### config.mk
export PLATFORM = ihp-sg13g2
export DESIGN_NAME = display_scan
export DESIGN_NICKNAME = d
export VERILOG_FILES = /design/src/rtl/display_scan.sv
export SDC_FILE = /design/constraint.sdc
export NUM_CORES = 1
export LEC_CHECK = 0
export BUFFER_PORTS_ARGS = -buffer_cell sg13g2_buf_2
export CAP_MARGIN = 20
export CELL_PAD_IN_SITES_DETAIL_PLACEMENT = 1
export CELL_PAD_IN_SITES_GLOBAL_PLACEMENT = 1
export CORE_AREA = 24 24 150 153
export DETAILED_ROUTE_END_ITERATION = 10
export DIE_AREA = 0 0 174 177
export PLACE_DENSITY = 0.73
export REMOVE_ABC_BUFFERS = 1
export SLEW_MARGIN = 20
export SYNTH_ARGS = -nofsm -noshare
export SYNTH_HDL_FRONTEND = slang
export SYNTH_SLANG_ARGS = --single-unit
### constraint.sdc
create_clock -name main_clock -period 1.2 [get_ports main_clock]
set_input_delay 0.12 -clock main_clock [delete_from_list [all_inputs] [get_ports main_clock]]
set_output_delay 0.12 -clock main_clock [all_outputs]
set_load 0.005 [all_outputs]
### src/rtl/display_scan.sv
// Six-digit 7-segment scanner: frame snapshot, guard time
// and blinking hh.mm.ss separators.
module display_scan #(
  parameter int DWELL_CYCLES = 50000,
  parameter int GUARD_CYCLES = 500
) (
  input  logic       main_clock,
  input  logic       main_reset,
  input  logic       enable_1hz,
  input  logic       blank_en,
  input  logic [6:0] s_lsd,
  input  logic [6:0] s_msd,
  input  logic [6:0] m_lsd,
  input  logic [6:0] m_msd,
  input  logic [6:0] h_lsd,
  input  logic [6:0] h_msd,
  output logic [6:0] seg_out,
  output logic       dp_out,
  output logic [5:0] an_out
);

  localparam int CW = (DWELL_CYCLES > 1) ? $clog2(DWELL_CYCLES) : 1;
  localparam logic [CW-1:0] CNT_LAST = CW'(DWELL_CYCLES - 1);
  localparam logic [CW-1:0] GUARD = CW'(GUARD_CYCLES);

  logic [CW-1:0] cnt;
  logic [2:0]    idx;
  logic          blink;
  logic [6:0]    snap [6];
  logic [6:0]    cur_seg;
  logic          slot_end;
  logic          frame_end;
  logic          dark;
  logic          sep;

  always_comb begin
    cur_seg = 7'h7F;
    unique case (idx)
      3'd0:    cur_seg = snap[0];
      3'd1:    cur_seg = snap[1];
      3'd2:    cur_seg = snap[2];
      3'd3:    cur_seg = snap[3];
      3'd4:    cur_seg = snap[4];
      3'd5:    cur_seg = snap[5];
      default: cur_seg = 7'h7F;
    endcase
  end

  assign slot_end  = (cnt == CNT_LAST);
  assign frame_end = slot_end && (idx == 3'd5);
  assign dark      = (cnt < GUARD) || blank_en;
  // Separator dots sit on the units digits of minutes and hours.
  assign sep       = blink && ((idx == 3'd2) || (idx == 3'd4));

  always_ff @(posedge main_clock or negedge main_reset) begin
    if (!main_reset) begin
      cnt   <= '0;
      idx   <= '0;
      blink <= 1'b0;
      for (int i = 0; i < 6; i++) snap[i] <= 7'h7F;
      an_out  <= 6'h3F;
      seg_out <= 7'h7F;
      dp_out  <= 1'b1;
    end else begin
      if (slot_end) begin
        cnt <= '0;
        idx <= (idx == 3'd5) ? 3'd0 : idx + 3'd1;
      end else begin
        cnt <= cnt + CW'(1);
      end
      // Whole-frame capture so a digit never tears mid-scan.
      if (frame_end) begin
        snap[0] <= s_lsd;
        snap[1] <= s_msd;
        snap[2] <= m_lsd;
        snap[3] <= m_msd;
        snap[4] <= h_lsd;
        snap[5] <= h_msd;
      end
      if (enable_1hz) blink <= ~blink;
      if (dark) begin
        an_out  <= 6'h3F;
        seg_out <= 7'h7F;
        dp_out  <= 1'b1;
      end else begin
        an_out  <= ~(6'd1 << idx);
        seg_out <= cur_seg;
        dp_out  <= ~sep;
      end
    end
  end

endmodule

==> flow_summary.json, run 1 <==
{
  "status": "finished, violations left",
  "failed_checks": "fanout limit, setup timing",
  "rsz0062_at_grt": "true",
  "total_switching_power_w": 0.000723,
  "route.antenna.remaining_nets": 0,
  "drcViolationCount": 0,
  "grt_start_max_net_pins": 17,
  "dieHeight_um": 177,
  "leakage_nw": 459,
  "n_fill_cell": 982,
  "hold_viol": 0,
  "worstSkewPairLatency_ns": 0.33,
  "antenna-diode-count": 0,
  "drv_cap": 0,
  "tritoncts": "built",
  "layout-drive-gt1-share": 0.233,
  "achievable_frequency_ghz": 0.761,
  "synthesis.instances": 317,
  "core_region_area_sq_mm": 0.0157,
  "layout_commonest_cell": "dfrbpq_1",
  "routed_wire_length_per_instance_um": 26.4,
  "synth.yosys.seq_area_share": 0.573,
  "ir_worst_vdd_v": 0.00727,
  "place_congestion": 0.511,
  "fin_skew_ns": 0.00346,
  "yosys_warnings": 1,
  "antenna_found_initial": 0,
  "buffer_ports.inserted": 59,
  "avgSynthCellArea_sq_um": 20.5,
  "timing_max_transition_violations_final": 0,
  "timing.critical_path.fanout_max": 4,
  "fanout_violations": 1,
  "timing.final.crit_share": 1.09,
  "total_number_of_vias": 2703,
  "synth_seq_cells": 76,
  "pwr-share-seq": 0.650,
  "p_clk_frac": 0.313,
  "r2r_setup_slack_ns": -0.11,
  "grt_use_total": 0.0565,
  "synth_cell_type_count": 29,
  "post_route_minimum_period_ns": 1.31,
  "overflow_left_after_global_routing": 0,
  "htree_levels": 4,
  "clock_root_buffer": "buf_4",
  "p_int_w": 0.00457,
  "die_x_um": 174,
  "place_ws_ns": -0.0901,
  "timing.hold.ws_ns": 0.0161,
  "design.die.area_sq_mm": 0.0308,
  "drt_iter0_markers": 97,
  "firstDrtPassIters": 4,
  "ys.flop_type": "dfrbpq_1",
  "power_per_cell_area_mw_per_mm2": 610,
  "synth_top_cell_area_share": 0.573,
  "mappedNetlistArea_sq_mm": 0.00650,
  "max-slew-margin-rel": 0.912,
  "synth_top_cell_by_area": "dfrbpq_1",
  "required_ns": 1.42,
  "final_net_count": 537,
  "route.detailed.vias_per_inst": 5.48,
  "initial_utilization": 0.414,
  "via_count_of_the_first_global_routing_pass": 2990,
  "combPwrFrac": 0.037,
  "kind_of_critical_path": "flop to flop",
  "clkSinkCount": 76,
  "critPathCaptureType": "flop",
  "cts-buffers-inserted": 17,
  "finalSetupViolations": 42,
  "final_cell_mix": "75 x dfrbpq_1, 73 x buf_2, 68 x inv_1, 50 x mux2_1, 43 x buf_1",
  "well_tap_count": 0,
  "num_rows": 33,
  "floorplan.io_pins": 60,
  "layout_overhead_on_the_synthesized_area_pct": 33.6,
  "global_route_wire_length_before_repair_mm": 19.8,
  "ys_top_cells_by_area": "dfrbpq_1 57%, mux2_1 14%, inv_1 5.4%, buf_16 2.8%, xnor2_1 2.2%",
  "wirelength_mm": 13.0,
  "report.power.total_w": 0.00529,
  "finalWorstSetupSlack_ns": -0.113,
  "max-clock-path-buffers": 2,
  "power_switching_share": 0.137,
  "timing.critical_path.from_type": "flop",
  "clk_pin_slew_worst_paths_ns": 0.03,
  "critPathArrivalTime_ns": 1.53,
  "worst_pin_slew_ns": 0.220,
  "hold_class": "primary input to flop",
  "dp_hpwl_mm": 9.32
}
==> metrics by stage <==
| step | setup TNS (ns) | std cells | cell area, sq um | utilization |
|---|---|---|---|---|
| 6_report | -4.35 | 493 | 8680 | 0.553 |
| 5_1_grt | -6.79 | 493 | 8680 | 0.553 |
| 4_1_cts | -2.75 | 486 | 8420 | 0.536 |
| 3_5_place_dp | -2.70 | 425 | 7340 | 0.468 |
| 3_3_place_gp | -1.32 | 425 | 7340 | 0.468 |
| 2_1_floorplan | -27.99 | 305 | 6240 | - |
==> layout make-up <==
class | instances | area [sq um] | area share
clock buffer | 17 | 392 | 0.0451
inverter | 64 | 348 | 0.0401
clock inverter | 4 | 21.8 | 0.00251
timing repair buffer | 167 | 1990 | 0.229
multi-input combinational | 165 | 2210 | 0.254
sequential | 76 | 3720 | 0.429
==> Yosys cell counts, types with 3 or more instances <==
| master | count |
|---|---|
| xnor2_1 | 10 |
| nand2b_1 | 12 |
| nor4_1 | 5 |
| nand4_1 | 4 |
| nand2_1 | 15 |
| buf_16 | 4 |
| nor3_1 | 9 |
| buf_1 | 7 |
| mux2_1 | 50 |
| dfrbpq_1 | 76 |
| o21ai_1 | 4 |
| nor2_1 | 12 |
| nand3_1 | 13 |
| a22oi_1 | 3 |
| a221oi_1 | 5 |
| inv_1 | 64 |
| xor2_1 | 5 |
==> logic make-up (layout without fill, tap and decap cells) <==
logic type | after synthesis | in the layout | synth area share
multiplexers | 54 | 54 | 0.158
flip-flops | 76 | 76 | 0.573
buffers and inverters | 76 | 252 | 0.0930
AND/OR/NAND/NOR | 81 | 81 | 0.116
AO/OA/AOI/OAI | 15 | 15 | 0.0271
XOR/XNOR | 15 | 15 | 0.0335
==> worst paths after layout <==
check / from / end / depth (start not counted)
min in group asynchronous: main_reset / snap[15] / 1
min reg2reg: blink / blink / 1
max in group asynchronous: main_reset / snap[3] / 3
min: m_msd[2] / snap[16] / 3
max: cnt[13] / snap[17] / 6
max reg2reg: cnt[13] / snap[17] / 6
==> flip-flops by register name (all words and copies together) (netlist names) <==
name and cells:
dp_out 1, snap 42, blink 1, cnt 16
idx 3, seg_out 7, an_out 6
==> power by group through the flow <==
| stage | clock network [W] | registers, W | logic (W) |
|---|---|---|---|
| 2_1_floorplan | 0 | 0.00348 | 0.0000201 |
| 3_3_place_gp | 0 | 0.00347 | 0.000118 |
| 3_5_place_dp | 0 | 0.00347 | 0.000121 |
| 4_1_cts | 0.00170 | 0.00344 | 0.000192 |
| 5_1_grt | 0.00178 | 0.00344 | 0.000213 |
| 6_report | 0.00166 | 0.00344 | 0.000196 |
==> layer usage <==
metal,GRT usage,wire length [um]
Metal5,0,0
Metal4,0.00146,214
Metal3,0.0867,5290
Metal2,0.145,7490
==> worst max-delay path, cell delays in order, from the launching register on <==
cell and delay [ns]:
dfrbpq_2 0.19, or4_1 0.23, nor4_2 0.15, and4_2 0.28, buf_8 0.12, buf_1 0.08
mux2_1 0.15
==> what timing repair did <==
item,CTS,global route
pin swaps,1,8
gates cloned,0,0
setup buffers,4,9
setup endpoints to repair,41,67
hold buffers,36,1
hold endpoints to repair,36,1
resized for setup,5,24
Note: power is estimated with default switching activity, not from simulation.
==> run 2: changes to the inputs <==
==> constraint.sdc (replaced) <==
create_clock -name main_clock -period 1.2 [get_ports main_clock]
set_input_delay 0.06 -clock main_clock [delete_from_list [all_inputs] [get_ports main_clock]]
set_output_delay 0.06 -clock main_clock [all_outputs]
set_load 0.005 [all_outputs]
==> flow_summary.json, run 2 (synthesis results as in run 1) <==
{
  "htree_levels": 4,
  "design.die.area_sq_mm": 0.0308,
  "post_route_minimum_period_ns": 1.28,
  "dp_hpwl_mm": 9.27,
  "leakage_nw": 452,
  "regToRegStartpoint": "cnt[12]",
  "hp-start": "enable_1hz",
  "final_net_count": 545,
  "worst_pin_slew_ns": 0.226,
  "total_number_of_vias": 2690,
  "finalNonFillerCells": 501,
  "required_ns": 1.41,
  "registers.top_by_ff_count": "snap",
  "buffer_ports.inserted": 59,
  "clkSinkCount": 76,
  "metal3WireLength_mm": 5.33,
  "floorplan.io_pins": 60,
  "clock_root_buffer": "buf_4",
  "r2r_setup_slack_ns": -0.08,
  "route.detailed.vias_per_inst": 5.37,
  "finalWorstSetupSlack_ns": -0.0798,
  "dr_wl_metal4_um": 107,
  "failed_checks": "fanout limit, setup timing",
  "timing_max_transition_violations_final": 0,
  "grt_start_max_net_pins": 17,
  "well_tap_count": 0,
  "rr_worst_depth": 6,
  "fin_util": 0.562,
  "antenna-diode-count": 0,
  "drv_cap": 0,
  "routed_wire_length_per_instance_um": 25.8,
  "critPathArrivalTime_ns": 1.49,
  "maxUsedRoutingLayer": "Metal4",
  "hold_viol": 0,
  "placed_cells": 425,
  "wl_metal2_mm": 7.49,
  "fin_skew_ns": 0.00350,
  "combPwrFrac": 0.040,
  "holdPathEnd": "blink",
  "core_region_area_sq_mm": 0.0157,
  "num_rows": 33,
  "reg.largest.list": "snap: 42 flops, cnt: 16 flops, seg_out: 7 flops",
  "rsz0062_at_grt": "true",
  "layout-drive-gt1-share": 0.224,
  "status": "finished, violations left",
  "p_int_w": 0.00458,
  "hold_class": "primary input to flop",
  "place_congestion": 0.512,
  "rr_endpoint": "snap[17]",
  "power_switching_share": 0.137,
  "layout_overhead_on_the_synthesized_area_pct": 35.7,
  "firstDrtPassIters": 4,
  "final_cell_mix": "76 x dfrbpq_1, 71 x buf_2, 68 x inv_1, 50 x mux2_1",
  "tritoncts": "built",
  "ir_worst_vdd_v": 0.00908,
  "global_route_wire_length_before_repair_mm": 20.0,
  "largest_reg_flops": 42,
  "max-clock-path-buffers": 2,
  "dieHeight_um": 177,
  "route.antenna.remaining_nets": 0,
  "timing.final.crit_share": 1.07,
  "report.power.total_w": 0.00531,
  "initial_utilization": 0.414,
  "clk_pin_slew_worst_paths_ns": 0.03,
  "die_x_um": 174,
  "drt_iter0_markers": 102,
  "pwr-share-seq": 0.648,
  "holdPathStages": 3,
  "worstSkewPairLatency_ns": 0.33,
  "cts-buffers-inserted": 17,
  "antenna_found_initial": 0,
  "total_switching_power_w": 0.000730,
  "layout.cell_area.non_filler_sq_mm": 0.00882,
  "finalSetupViolations": 42,
  "wirelength_mm": 12.9,
  "p_clk_frac": 0.313,
  "drcViolationCount": 0,
  "timing.critical_path.fanout_max": 4,
  "timing.critical_path.from_type": "flop",
  "achievable_frequency_ghz": 0.781,
  "kind_of_critical_path": "flop to flop",
  "critPathCaptureType": "flop",
  "dpl_cell_area_sq_mm": 0.00734,
  "overflow_left_after_global_routing": 0,
  "via_count_of_the_first_global_routing_pass": 3029,
  "fanout_violations": 1,
  "max-slew-margin-rel": 0.910,
  "grt_use_total": 0.0570,
  "layout_commonest_cell": "dfrbpq_1",
  "power_per_cell_area_mw_per_mm2": 603
}
## run 2: per-layer routing
metal | track usage | vias up
Metal3 | 0.0887 | 19
Metal1 | - | 1473
Metal5 | 0 | -
Metal4 | 0.000146 | 0
Metal2 | 0.146 | 1198
## run 2: power by group through the flow
stage | combinational [W] | clock (W) | sequential [W]
4_1_cts | 0.000208 | 0.00170 | 0.00344
2_1_floorplan | 0.0000201 | 0 | 0.00348
6_report | 0.000212 | 0.00166 | 0.00344
3_5_place_dp | 0.000120 | 0 | 0.00347
5_1_grt | 0.000231 | 0.00179 | 0.00344
3_3_place_gp | 0.000117 | 0 | 0.00347
## run 2: cell type report
class	count	area, sq um
Clock buffer	17	392
Sequential cell	76	3720
Inverter	64	348
Timing Repair Buffer	175	2120
Multi-Input combinational cell	165	2210
Clock inverter	4	21.8
Fill cell	963	6870
## run 2: worst max-delay path by stage
stage | startpoint | endpoint | cells after the start | slack [ns]
after global placement | cnt[10] | snap[11] | 6 | -0.04
final | cnt[12] | snap[17] | 6 | -0.08
after CTS | cnt[10] | snap[3] | 6 | -0.07
after floorplan | idx[2] | snap[24] | 4 | -0.69
after global routing | cnt[12] | snap[18] | 6 | -0.15
after detailed placement | cnt[10] | snap[28] | 6 | -0.08
## run 2: what timing repair did
item	in CTS	in global routing
setup buffers	2	9
pin swaps	1	7
endpoints found under the hold margin	49	0
hold buffers	45	0
resized for setup	6	20
setup endpoints to repair	41	64
## run 2: worst max-delay path, cell delays in order, from the launching register on
cell and delay (ns):
dfrbpq_1 0.18, or4_1 0.23, nor4_2 0.16, and4_2 0.26, buf_8 0.12, buf_1 0.08, mux2_1 0.15
## run 2: stage by stage
step	setup slack (ns)	TNS (ns)	hold slack [ns]
after floorplan	-0.689	-27.99	0.133
after global placement	-0.0420	-1.32	0.211
after detailed placement	-0.0848	-2.35	0.212
after CTS	-0.0701	-1.94	0.227
after global routing	-0.151	-5.70	0.252
final	-0.0798	-2.80	0.257
==> run 3: changes to the inputs <==
--- a/config.mk
+++ b/config.mk
@@ -9,10 +9,10 @@
 export CAP_MARGIN = 20
 export CELL_PAD_IN_SITES_DETAIL_PLACEMENT = 1
 export CELL_PAD_IN_SITES_GLOBAL_PLACEMENT = 1
-export CORE_AREA = 24 24 150 153
+export CORE_AREA = 24 24 139 142
 export DETAILED_ROUTE_END_ITERATION = 10
-export DIE_AREA = 0 0 174 177
-export PLACE_DENSITY = 0.73
+export DIE_AREA = 0 0 163 166
+export PLACE_DENSITY = 0.83
 export REMOVE_ABC_BUFFERS = 1
 export SLEW_MARGIN = 20
 export SYNTH_ARGS = -nofsm -noshare
==> constraint.sdc (replaced) <==
create_clock -name main_clock -period 1.55 [get_ports main_clock]
set_input_delay 0.0775 -clock main_clock [delete_from_list [all_inputs] [get_ports main_clock]]
set_output_delay 0.0775 -clock main_clock [all_outputs]
set_load 0.005 [all_outputs]
==> flow_summary.json, run 3 (synthesis results as in run 1) <==
{
  "status": "finished, violations left",
  "failed_checks": "fanout limit",
  "power_per_cell_area_mw_per_mm2": 497,
  "grt_start_max_net_pins": 17,
  "crit_path_top_delay_cell": "and4_1",
  "required_ns": 1.76,
  "p_int_w": 0.00355,
  "layout_commonest_cell": "dfrbpq_1",
  "timing.critical_path.from_type": "flop",
  "report.power.total_w": 0.00412,
  "pwr-share-seq": 0.648,
  "combPwrFrac": 0.040,
  "max-clock-path-buffers": 2,
  "critical_path.most_common_cell": "buf_4",
  "crit_chain": "nand4_1 > buf_4 > nor4_2 > and4_1 > buf_8 > buf_4 > mux2_1",
  "power_switching_share": 0.138,
  "clkSinkCount": 76,
  "kind_of_critical_path": "flop to flop",
  "worstSkewPairLatency_ns": 0.33,
  "buffer_ports.inserted": 59,
  "cts-buffers-inserted": 17,
  "layout-drive-gt1-share": 0.189,
  "reg.largest.list": "snap: 42 flops, cnt: 16 flops, seg_out: 7 flops",
  "place_congestion": 0.508,
  "p_clk_frac": 0.313,
  "fin_skew_ns": 0.00546,
  "max-slew-margin-rel": 0.819,
  "largest_reg_flops": 42,
  "core_region_area_sq_mm": 0.0130,
  "hold_viol": 0,
  "worst_pin_slew_ns": 0.453,
  "registers.top_by_ff_count": "snap",
  "num_rows": 30,
  "tritoncts": "built",
  "timing.critical_path.fanout_max": 8,
  "timing.critical_path.buf_inv": 3,
  "global_route_wire_length_before_repair_mm": 20.6,
  "drt_iter0_markers": 158,
  "die_x_um": 163,
  "total_number_of_vias": 2593,
  "finalSetupViolations": 0,
  "final_cell_mix": "76 x dfrbpq_1, 68 x inv_1, 63 x buf_2, 50 x mux2_1, 44 x dlygate4sd3_1",
  "regToRegStartpoint": "cnt[3]",
  "design.die.area_sq_mm": 0.0271,
  "hold_class": "primary input to flop",
  "path_delay_family": "simple AND/OR/NAND/NOR gates",
  "floorplan.io_pins": 60,
  "clock_root_buffer": "buf_4",
  "via_count_of_the_first_global_routing_pass": 2972,
  "dp_hpwl_mm": 9.29,
  "holdPathStages": 3,
  "wirelength_mm": 13.0,
  "initial_utilization": 0.499,
  "rsz0062_at_grt": "false",
  "fanout_violations": 1,
  "critPathCaptureType": "flop",
  "clk_pin_slew_worst_paths_ns": 0.03,
  "htree_levels": 4,
  "timing.hold.ws_ns": 0.0620,
  "firstDrtPassIters": 4,
  "holdPathEnd": "seg_out[4]",
  "timing_max_transition_violations_final": 0,
  "antenna-diode-count": 0,
  "final_net_count": 516,
  "timing.final.crit_share": 0.924,
  "drcViolationCount": 0,
  "ir_worst_vdd_v": 0.00541,
  "leakage_nw": 305,
  "route.antenna.remaining_nets": 0,
  "grt_use_total": 0.0678,
  "critPathArrivalTime_ns": 1.65,
  "routed_wire_length_per_instance_um": 27.5,
  "rr_endpoint": "snap[38]",
  "post_route_minimum_period_ns": 1.43,
  "total_switching_power_w": 0.000570,
  "layout_overhead_on_the_synthesized_area_pct": 27.5,
  "hp-start": "blank_en",
  "route.detailed.vias_per_inst": 5.49,
  "drv_cap": 0,
  "rr_worst_depth": 7,
  "overflow_left_after_global_routing": 0,
  "achievable_frequency_ghz": 0.698,
  "r2r_setup_slack_ns": 0.12,
  "total_negative_slack_ns": 0,
  "n_fill_cell": 789,
  "dieHeight_um": 166,
  "antenna_found_initial": 0,
  "well_tap_count": 0,
  "worst_path_largest_cell_delay_ns": 0.29
}
## run 3: cell types whose count changed in the layout (fill, tap and decap cells not counted), sizes merged
cell	before	now
buf	147	119
dlygate4sd3	45	44
## run 3: power by group through the flow
stage | clock network, W | logic, W | registers, W
2_1_floorplan | 0 | 0.0000155 | 0.00269
3_5_place_dp | 0 | 0.0000923 | 0.00269
3_3_place_gp | 0 | 0.0000885 | 0.00269
4_1_cts | 0.00130 | 0.000159 | 0.00267
6_report | 0.00129 | 0.000163 | 0.00266
5_1_grt | 0.00139 | 0.000177 | 0.00266
## run 3: layout make-up
type | instances | area, sq um | area share
Clock buffer | 17 | 392 | 0.0473
Clock inverter | 4 | 21.8 | 0.00263
Timing Repair Buffer | 146 | 1630 | 0.196
Inverter | 64 | 348 | 0.0421
Sequential cell | 76 | 3720 | 0.450
Multi-Input combinational cell | 165 | 2170 | 0.262
## run 3: what timing repair did
item | in CTS | in global routing
hold buffers | 44 | 0
resized for setup | 0 | 1
hold endpoints to repair | 45 | 0
setup endpoints to repair | 0 | 38
setup buffers | 0 | 2
## run 3: worst max path at each step
stage,depth (start not counted),slack [ns],start,to
CTS,5,0.001,cnt[1],snap[0]
global placement,5,0.14,cnt[10],snap[37]
finish,7,0.12,cnt[3],snap[38]
floorplan,4,-0.34,idx[2],snap[24]
detailed placement,5,0.02,cnt[1],snap[0]
global route,7,0.02,cnt[3],snap[13]
## run 3: metrics by stage
step | setup WS (ns) | cell area [sq um] | instances | utilization
floorplan | -0.339 | 6240 | 305 | -
global placement | 0.142 | 7130 | 405 | 0.548
detailed placement | 0.0214 | 7130 | 405 | 0.548
CTS | 0.00149 | 8260 | 470 | 0.635
global route | 0.0177 | 8280 | 472 | 0.637
finish | 0.117 | 8280 | 472 | 0.637
## run 3: metal layers
metal   wire, um  share of wire  track usage  vias up
Metal1         -              -            -     1412
Metal2      7510           0.58        0.176     1144
Metal3      5270           0.41        0.102       37
Metal4       224          0.017            0        0
Metal5         0              0            0        -
## run 3: worst min-delay path, cell delays in order
cell and delay (ns):
buf_2 0.06, a21o_1 0.15, nor2_1 0.07
